==> config.mk <==
export PLATFORM = asap7
export DESIGN_NAME = deser_queue_core
export DESIGN_NICKNAME = d
export VERILOG_FILES = /design/src/rtl/deser_queue_core.sv
export SDC_FILE = /design/constraint.sdc
export NUM_CORES = 1
export LEC_CHECK = 0
export BUFFER_PORTS_ARGS = -buffer_cell BUFx4_ASAP7_75t_R
export CORE_ASPECT_RATIO = 1.5
export CORE_MARGIN = 1
export CORE_UTILIZATION = 50
export CORNER = TC
export CTS_CLUSTER_SIZE = 14
export DETAILED_ROUTE_END_ITERATION = 12
export GPL_ROUTABILITY_DRIVEN = 0
export PLACE_DENSITY = 0.74
export SLEW_MARGIN = 40
export SYNTH_ARGS = -nofsm -noshare
export SYNTH_HDL_FRONTEND = slang
export SYNTH_SLANG_ARGS = --single-unit
==> constraint.sdc <==
# times in ps, capacitances in fF
create_clock -name clk -period 360 [get_ports clk]
set_input_delay 54 -clock clk [delete_from_list [all_inputs] [get_ports clk]]
set_output_delay 54 -clock clk [all_outputs]
set_load 0.5 [all_outputs]
==> src/rtl/deser_queue_core.sv <==
// Serial-to-word deserializer feeding a DEPTH-entry FIFO.
// Sample and dequeue rates come from internal clock-enable ticks.
module deser_queue_core #(
  parameter int DATA_W    = 8,
  parameter int DEPTH     = 8,
  parameter int DES_DIV   = 10,
  parameter int DEQ_DIV   = 100,
  parameter int MSB_FIRST = 1
) (
  input  logic                       clk,
  input  logic                       reset,
  input  logic                       data_in,
  input  logic                       write_in,
  input  logic                       dequeue_in,
  output logic [DATA_W-1:0]          data_out,
  output logic [$clog2(DEPTH+1)-1:0] len_out,
  output logic                       full_out,
  output logic                       empty_out,
  output logic                       status_out,
  output logic                       overflow_out
);

  localparam int PW = $clog2(DEPTH);
  localparam int LW = $clog2(DEPTH+1);
  localparam int BW = $clog2(DATA_W);
  localparam int SW = (DES_DIV > 1) ? $clog2(DES_DIV) : 1;
  localparam int QW = (DEQ_DIV > 1) ? $clog2(DEQ_DIV) : 1;

  logic [SW-1:0]     des_cnt;
  logic [QW-1:0]     deq_cnt;
  logic              des_tick;
  logic              deq_tick;
  logic [DATA_W-1:0] sr;
  logic [DATA_W-1:0] sr_nxt;
  logic [DATA_W-1:0] hold;
  logic [BW-1:0]     bcnt;
  logic              last_bit;
  logic              accept;
  logic              pop;
  logic              xfer;
  logic [PW-1:0]     wr_ptr;
  logic [PW-1:0]     rd_ptr;
  logic [DATA_W-1:0] mem [DEPTH];

  assign des_tick = (des_cnt == SW'(DES_DIV-1));
  assign deq_tick = (deq_cnt == QW'(DEQ_DIV-1));

  always_ff @(posedge clk) begin
    if (!reset) begin
      des_cnt <= '0;
      deq_cnt <= '0;
    end else begin
      des_cnt <= des_tick ? '0 : des_cnt + SW'(1);
      deq_cnt <= deq_tick ? '0 : deq_cnt + QW'(1);
    end
  end

  always_comb begin
    sr_nxt = {sr[DATA_W-2:0], data_in};
    if (MSB_FIRST == 0)
      sr_nxt = {data_in, sr[DATA_W-1:1]};
  end

  assign last_bit  = (bcnt == BW'(DATA_W-1));
  assign accept    = des_tick & write_in & ~status_out;
  assign full_out  = (len_out == LW'(DEPTH));
  assign empty_out = (len_out == '0);
  assign pop       = deq_tick & dequeue_in & ~empty_out;
  // A pop frees a slot on the same edge, so a full FIFO still accepts.
  assign xfer      = status_out & (~full_out | pop);

  always_ff @(posedge clk) begin
    if (!reset) begin
      sr           <= '0;
      bcnt         <= '0;
      hold         <= '0;
      status_out   <= 1'b0;
      overflow_out <= 1'b0;
    end else begin
      if (des_tick & write_in & status_out)
        overflow_out <= 1'b1;
      if (accept) begin
        if (last_bit) begin
          hold       <= sr_nxt;
          sr         <= '0;
          bcnt       <= '0;
          status_out <= 1'b1;
        end else begin
          sr   <= sr_nxt;
          bcnt <= bcnt + BW'(1);
        end
      end else if (xfer) begin
        status_out <= 1'b0;
      end
    end
  end

  always_ff @(posedge clk) begin
    if (!reset) begin
      wr_ptr  <= '0;
      rd_ptr  <= '0;
      len_out <= '0;
    end else begin
      if (xfer)
        wr_ptr <= wr_ptr + PW'(1);
      if (pop)
        rd_ptr <= rd_ptr + PW'(1);
      unique case ({xfer, pop})
        2'b10:   len_out <= len_out + LW'(1);
        2'b01:   len_out <= len_out - LW'(1);
        default: len_out <= len_out;
      endcase
    end
  end

  always_ff @(posedge clk) begin
    if (xfer)
      mem[wr_ptr] <= hold;
  end

  assign data_out = empty_out ? '0 : mem[rd_ptr];

endmodule

==> run metrics, run 1 <==
maximum vdd ir drop=3180 µV; worst setup margin=-14.5 ps; top cells by area, synth=DFFHQNx1 (42%), NAND2x1 (8.4%), OA211x2 (7.8%); Power per Cell Area=between 6000 and 7000 nW/µm²; fin. max-slew vios=0; final core utilization=54.3%; Final Setup Violations=8; die span in y=between 15 and 20 µm; syn nets=588; post-synthesis register bit count=108; Synth top area share=42.1%; sequential share of the synthesized area=~42%; dpl ws=35.2 ps; clock transition at the registers of the reported paths=32 ps; Tot GR Track Use=7.79%; first-pass GRT wire length=2090 µm; placed instance count=677; CTS Sinks=~110; CTS tree=done; Post-Synthesis Cell Area=74.7 µm²; DRC=0; core area=148 µm²; Vias/cell=6.77; Synth Warn #=1; share of the clock period used by the worst path=104%; via count=4703; maximum clock path buffer count=2; Static Leak=87.0 nW; Post-DRT Antenna Nets=0; largest net degree at the start of global routing=42; final wirelength=1280 µm; TNS Setup=-94.9 ps; area grow syn2layout=7.30%; Clock Latency Late Sink=69 ps; worst path arrival time=~320 ps; Chip Width=12.0 µm; # IOs=21; Pre-Repair DR Iteration Count=4; worst hold path class=primary input to register; status=finished with violations; number of max-cap violations=0; Max Clock Freq=2670 MHz; Worst setup SP type=register; clock skew=5.08 ps; Root Buffer=BUFx4; finished layout cell area=80.2 µm²; top_reg_cell synth=DFFHQNx1; failing checks=setup timing; worst rel slew slack=approximately 57%; cells after synthesis=a little under 600; PortBufs=20; Syn Area/Cell=0.128 µm²; crit path time final=374 ps; DR WL/cell=approximately 1.8 µm; non-filler cells, final=695; Starting Density=just over 50%; Synth cell types=30; share of post-route cells with drive strength above 1=between 30% and 40%; RSZ-0062 raised after global routing=true; Worst Path Required=306 ps; kind of critical path=register to primary output; H-tree depth=3; most common cell in the netlist=DFFHQNx1; initial drt markers=113; # fillers=766; vias in the first global route=4415; most frequent cells after synthesis=DFFHQNx1 (108), NAND2x1 (72), INVx1 (60); total CTS buffers=9; placed inst area=77.5 µm²; leading area contributor after synthesis=DFFHQNx1; std cell rows=55; Final Hold Vio Count=0; Post-DP HPWL=925 µm; nets=about 590; Crit Path Max Fanout=41; die footprint=between 200 and 250 µm²; async set-or-reset flop fraction in the synthesized netlist=0%; total global routing overflow=0; worst slew pin tran=between 100 and 150 ps; ant diodes=0; endpoint class of the critical path=primary output; postcts setup bufs=0
-- registers in the layout, summed over array words and instances (netlist names), named ones only --
name          cells
wr_ptr            3
sr                7
rd_ptr            3
deq_cnt           7
overflow_out      1
mem              64
len_out           4
hold              8
bcnt              3
status_out        1
des_cnt           4
-- worst paths after layout --
path	from	end	slack [ps]	cells past startpoint
worst min-delay path	data_in	hold[0]$_SDFFE_PN0P_	23	2
worst max-delay path	register	data_out[3]	-14	6
worst min register to register	mem[4][3]$_DFFE_PP_	mem[4][3]$_DFFE_PP_	53	1
worst max register to register	len_out[0]$_SDFFE_PN0P_	len_out[2]$_SDFFE_PN0P_	38	9
-- placed cells by master (no fill, tap or decap), drive strengths merged, types with 18 or more instances in the layout --
master | Yosys | final
DFFHQN | 108 | 108
NAND2 | 73 | 73
INV | 61 | 65
OA211 | 50 | 50
AND2 | 49 | 49
OA21 | 43 | 43
BUF | 43 | 40
AOI21 | 33 | 33
AO21 | 21 | 21
OR3 | 21 | 21
AND3 | 21 | 21
NOR2 | 18 | 18
-- stage by stage --
stage	hold WS [ps]	total power (W)
after floorplan	53.4	0.000380
after global placement	54.4	0.000382
after detailed placement	54.9	0.000382
after CTS	20.9	0.000558
after global routing	18.9	0.000568
final	23.2	0.000555
-- repair_timing --
item                       in CTS  in global routing
hold buffers                    0                  0
resized for setup               9                  8
gates cloned                    0                  3
setup endpoints to repair       8                  8
-- critical path: stages, from the launching register on --
cell and delay, ps:
DFFHQNx1 59, BUFx10 30, NAND2x1 20, OA211x2 40, AO21x1 22, OA211x2 31, BUFx4 26
-- routing by layer --
metal | up-vias | wire length, µm | GRT usage [%]
M1 | 1925 | - | -
M2 | 2592 | 480 | 16.1
M3 | 170 | 707 | 17.7
M4 | 16 | 70 | 1.83
M5 | 0 | 17 | 1.83
M6 | 0 | 0 | 0
M7 | - | 0 | 0
-- report_power, final --
| group | internal, W | switching [W] | leakage [nW] |
|---|---|---|---|
| logic | 0.00000531 | 0.00000519 | 61.6 |
| clock network | 0.0000585 | 0.000130 | 1.99 |
| registers | 0.000353 | 0.00000233 | 23.5 |
| total | 0.000417 | 0.000138 | 87.0 |
-- logic make-up (layout without fill, tap and decap cells) --
group                    after synthesis  count (layout)  share of synthesized area (%)
AND/OR/NAND/NOR                      205             205                           25.0
AO/OA/AOI/OAI                        156             156                           22.8
flip-flops                           108             108                           42.1
buffers and inverters                104             107                           8.06
XOR/XNOR                               8               8                           1.74
adder cells (fa/ha/maj)                1               1                          0.273
-- final cells by class --
class                      count  area, µm²  area share (%)
clock buffer                   9      0.919            1.15
inverter                      61       2.77            3.46
tap                          110       3.21            4.00
timing repair buffer          31       3.43            4.27
multi-input combinational    370       37.2            46.4
clock inverter                 6       1.14            1.42
sequential                   108       31.5            39.3
(Power assumes the default switching activity.)
==> run 2, diff against run 1 <==
--- a/config.mk
+++ b/config.mk
@@ -13,6 +13,7 @@
 export CTS_CLUSTER_SIZE = 14
 export DETAILED_ROUTE_END_ITERATION = 12
 export GPL_ROUTABILITY_DRIVEN = 0
+export MAX_ROUTING_LAYER = M5
 export PLACE_DENSITY = 0.74
 export SLEW_MARGIN = 40
 export SYNTH_ARGS = -nofsm -noshare
==> run metrics, run 2 (synthesized netlist as in run 1, its figures left out) <==
status=finished with violations; failing checks=setup timing; vias in the first global route=4368 (-1.1%); Hold-fix buffers, CTS=0 (unchanged); Largest regs=mem: 64 flops, hold: 8 flops; maximum vdd ir drop=3000 µV (-5.7%); placed instance count=677 (unchanged); total global routing overflow=0 (unchanged); area grow syn2layout=9.82%; combinational power share=1.8% (about the same); share of the clock period used by the worst path=103% (-1.3 points); initial drt markers=96 (-15%); Chip Width=12.0 µm (unchanged); dpl ws=37.5 ps (+2.38 ps); most frequent cells in the layout=DFFHQNx1 (107), NAND2x1 (68), INVx1 (58); DRC=0 (unchanged); Post-DP HPWL=923 µm (-0.22%); Worst Min Path Start=data_in; Final Hold Vio Count=0 (unchanged); Worst setup SP type=register; Worst Path Required=306 ps (about the same); max reg flops=64 (unchanged); nets=592 (+0.85%); RSZ-0062 raised after global routing=true; # IOs=21 (unchanged); Crit Path Max Fanout=5 (-88%); TNS Setup=-60.6 ps (+34.3 ps); worst path arrival time=316 ps (-5 ps); final wirelength=1290 µm (+0.86%); CTS tree=done; clock transition at the registers of the reported paths=31 ps (about the same); Max Clock Freq=2700 MHz (+1.3%); Power per Cell Area=7140 nW/µm² (+3.2%); Clock Latency Late Sink=67 ps (-2 ps); final core utilization=55.6% (+1.3 points); register share of total power=60.7% (-3.4 points); Reg with most FFs=mem; total CTS buffers=9 (unchanged); die span in y=17.0 µm (unchanged); core area=148 µm² (unchanged); Clock Power Share=37.5% (+3.5 points); worst slew pin tran=139 ps (+2.54 ps); P_sw=0.000131 W (-5.1%); CTS Sinks=108 (unchanged); number of max-cap violations=0 (unchanged); Tot GR Track Use=9.96% (+2.2 points); Static Leak=92.0 nW (+5.8%); Starting Density=50.6% (unchanged); worst hold path class=primary input to register; # fillers=760 (-0.78%); Pint=0.000455 W (+9.2%); Vias/cell=6.68 (-1.2%); largest net degree at the start of global routing=42 (unchanged); r2r startpoint=len_out[0]$_SDFFE_PN0P_; H-tree depth=3 (unchanged); commonest non-fill, non-tap cell in the layout=DFFHQNx1; DR WL/cell=1.83 µm (about the same); Root Buffer=BUFx4; worst setup margin=-9.80 ps (+4.69 ps); Post-DRT Antenna Nets=0 (unchanged); switching share of power=22.3% (-2.5 points); crit path time final=370 ps (-4.69 ps); kind of critical path=register to primary output; std cell rows=55 (unchanged); maximum clock path buffer count=2 (unchanged); endpoint class of the critical path=primary output; Final Setup Violations=8 (unchanged); die footprint=203 µm² (unchanged); first-pass GRT wire length=2030 µm (-2.7%); PortBufs=20 (unchanged); non-filler cells, final=701 (+0.86%); Pre-Repair DR Iteration Count=4 (unchanged); ant diodes=0 (unchanged); via count=4685 (-0.38%); clock skew=4.80 ps (-0.285 ps); fin. max-slew vios=0 (unchanged); share of post-route cells with drive strength above 1=36.5% (+1.3 points); worst rel slew slack=56.4% (-0.80 points)
==> run 2: changes by cell type in the layout (fill, tap and decap cells not counted), sizes merged <==
cell | before | now
INV | 65 | 63
BUF | 40 | 48
==> run 2: timing repair <==
item,in CTS,in global routing
setup buffers,0,2
cloned,0,6
setup endpoints to repair,8,8
pin swaps,0,9
gates resized for setup,6,34
==> run 2: final timing paths <==
kind	depth (start not counted)	end	slack, ps
setup reg to reg	9	len_out[2]$_SDFFE_PN0P_	37
hold / removal	2	hold[0]$_SDFFE_PN0P_	25
setup / recovery	7	data_out[1]	-10
hold reg to reg	1	mem[6][4]$_DFFE_PP_	53
==> run 2: routing by layer <==
metal	vias up	global-route usage [%]	wire [µm]
M1	1936	-	-
M2	2588	15.1	471
M3	141	18.2	747
M4	20	1.71	51
M5	0	1.67	16
M6	0	-	0
M7	-	-	0
==> run 2: critical path, cell delays in order (launching register included) <==
cell	delay, ps
DFFHQNx2	75
BUFx6f	29
BUFx12f	21
NAND2x1	9
OA211x2	37
AO21x1	23
OA211x2	33
BUFx6f	18
==> run 2: power groups by stage <==
stage                     combinational [W]  sequential, W  clock (W)
after detailed placement          0.0000106       0.000372          0
after CTS                         0.0000107       0.000356   0.000223
after global routing              0.0000112       0.000356   0.000231
final                             0.0000107       0.000356   0.000220
after global placement            0.0000104       0.000371          0
after floorplan                  0.00000866       0.000371          0
==> run 2: cell type report <==
type                    instances  area [µm²]  area share (%)
clock inverters                 4       0.816           0.995
repair buffers                 36        4.68            5.70
well taps                     110        3.21            3.91
inverters                      61        2.73            3.32
multi-input cells             370        37.4            45.6
clock buffers                  12        1.68            2.04
flip-flops and latches        108        31.5            38.4
==> run 2: stage by stage <==
step           instance area [µm²]  total power (W)  hold WS [ps]
2_1_floorplan                 74.7         0.000380          53.4
3_3_place_gp                  77.5         0.000382          54.4
3_5_place_dp                  77.5         0.000382          54.9
4_1_cts                       80.1         0.000589          22.7
5_1_grt                       82.1         0.000598          20.8
6_report                      82.1         0.000586          25.3
==> run 3, diff against run 2 <==
==> constraint.sdc (replaced) <==
# times in ps, capacitances in fF
create_clock -name clk -period 380 [get_ports clk]
set_input_delay 57 -clock clk [delete_from_list [all_inputs] [get_ports clk]]
set_output_delay 57 -clock clk [all_outputs]
set_load 10 [all_outputs]
==> run metrics, run 3 (synthesized netlist as in run 1, its figures left out) <==
RSZ-0062 raised after global routing=true; Chip Width=12.0 µm (unchanged); Root Buffer=BUFx4; largest net degree at the start of global routing=42 (unchanged); maximum clock path buffer count=2 (unchanged); most frequent cells in the layout=DFFHQNx1 (108), NAND2x1 (72), INVx1 (58); worst slew pin tran=141 ps (+1.02 ps); final core utilization=54.2% (-1.5 points); ant diodes=0 (unchanged); TNS Setup=0 ps (+60.6 ps); Clock Latency Late Sink=69 ps (+2 ps); R2R cell count=9 (unchanged); dpl ws=44.0 ps (+6.46 ps); setup slack, reg-to-reg=49 ps (+13 ps); Power per Cell Area=6710 nW/µm² (-6.0%); worst path arrival time=321 ps (+5 ps); r2r startpoint=len_out[1]$_SDFFE_PN0P_; status=finished clean; clock transition at the registers of the reported paths=36 ps (+5 ps); die footprint=203 µm² (unchanged); Final Setup Violations=0 (-8); postcts setup bufs=0 (unchanged); # fillers=761 (+0.13%); core area=148 µm² (unchanged); CTS Sinks=108 (unchanged); Starting Density=50.6% (unchanged); Post-DP HPWL=920 µm (-0.26%); Post-DRT Antenna Nets=0 (unchanged); Worst Path Required=323 ps (+17 ps); worst r2r dst=len_out[2]$_SDFFE_PN0P_; kind of critical path=register to primary output; std cell rows=55 (unchanged); crit path time final=between 300 and 400 ps; finished layout cell area=79.9 µm² (-2.6%); worst setup margin=2.07 ps (+11.9 ps); H-tree depth=3 (unchanged); Vias/cell=6.65 (-0.49%); nets=581 (-1.9%); vias in the first global route=4339 (-0.66%); Worst setup SP type=register; Crit Path Max Fanout=41 (+36); Pre-Repair DR Iteration Count=3 (-1); maximum vdd ir drop=2310 µV (-23%); DR WL/cell=1.81 µm (-1.5%); PortBufs=20 (unchanged); Worst Min Path Start=data_in; share of post-route cells with drive strength above 1=34.5% (-2.1 points); area grow syn2layout=6.95%; placed inst area=77.2 µm² (-0.34%); number of max-cap violations=0 (unchanged); commonest non-fill, non-tap cell in the layout=DFFHQNx1; Tot GR Track Use=9.98% (+0.022 points); Largest regs=mem: 64 flops, hold: 8 flops; Min Hold Slack=25.8 ps (+0.473 ps); Static Leak=86.7 nW (-5.8%); share of the clock period used by the worst path=99.5%; # IOs=21 (unchanged); die span in y=17.0 µm (unchanged); initial drt markers=169 (+76%); endpoint class of the critical path=primary output; total global routing overflow=0 (unchanged); clock skew=6.44 ps (+1.65 ps); max reg flops=64 (unchanged); DRC=0 (unchanged); Final Hold Vio Count=0 (unchanged); worst rel slew slack=56.1% (-0.32 points); CTS tree=done; Max Clock Freq=2650 MHz; worst hold stages=2 (unchanged); end of the worst hold path=hold[0]$_SDFFE_PN0P_; first-pass GRT wire length=2050 µm (+1.1%); worst hold path class=primary input to register; total CTS buffers=9 (unchanged); fin. max-slew vios=0 (unchanged); via count=4589 (-2.0%); final wirelength=1250 µm (-3.0%); Reg with most FFs=mem
[run 3: changes by cell type in the layout (fill, tap and decap cells not counted), sizes merged]
cell  change
INV       +2
BUF      -13
[run 3: power breakdown]
| group | internal, W | switching [W] | leakage (nW) |
|---|---|---|---|
| sequential | 0.000335 | 0.00000223 | 23.4 |
| clock | 0.0000609 | 0.000129 | 2.23 |
| combinational | 0.00000503 | 0.00000499 | 61.0 |
| total | 0.000401 | 0.000136 | 86.7 |
[run 3: critical path, stage by stage (launching register included)]
cell	delay, ps
DFFHQNx1	60
BUFx10	36
NAND2x1	14
OA211x2	39
OR3x1	32
OA211x2	39
BUFx6f	24
[run 3: worst max path at each step]
stage                                          to  slack, ps  cells after the start
after floorplan           len_out[2]$_SDFFE_PN0P_         24                      9
after global placement                data_out[3]         46                      6
after detailed placement              data_out[3]         44                      6
after CTS                             data_out[3]          2                      6
after global routing                  data_out[7]         -9                      6
final                                 data_out[7]          2                      6
[run 3: final cells by class]
type | instances | area [µm²] | area share [%]
flip-flops and latches | 108 | 31.5 | 39.4
clock buffers | 10 | 1.04 | 1.30
inverters | 61 | 2.77 | 3.47
clock inverters | 6 | 1.14 | 1.42
well taps | 110 | 3.21 | 4.01
repair buffers | 25 | 3.06 | 3.83
multi-input cells | 370 | 37.2 | 46.6
[run 3: repair_timing]
action | 4_1_cts | 5_1_grt
hold buffers | 0 | 0
setup endpoints to repair | 8 | 8
cloned | 0 | 0
gates resized for setup | 15 | 10
[run 3: layer usage]
metal  vias to the layer above  part of all wire, %  global-route usage, %  routed length, µm
M7                           -                    0                      -                  0
M4                          19                  3.8                   1.48                 47
M3                         127                   56                   17.6                696
M6                           0                    0                      -                  0
M2                        2529                   39                   15.8                483
M1                        1914                    -                      -                  -
M5                           0                  1.6                   1.89                 20
[run 3: stage by stage]
step                instances  total power [W]
floorplan                 582         0.000360
global placement          674         0.000362
detailed placement        674         0.000362
CTS                       690         0.000538
global route              690         0.000548
finish                    690         0.000536
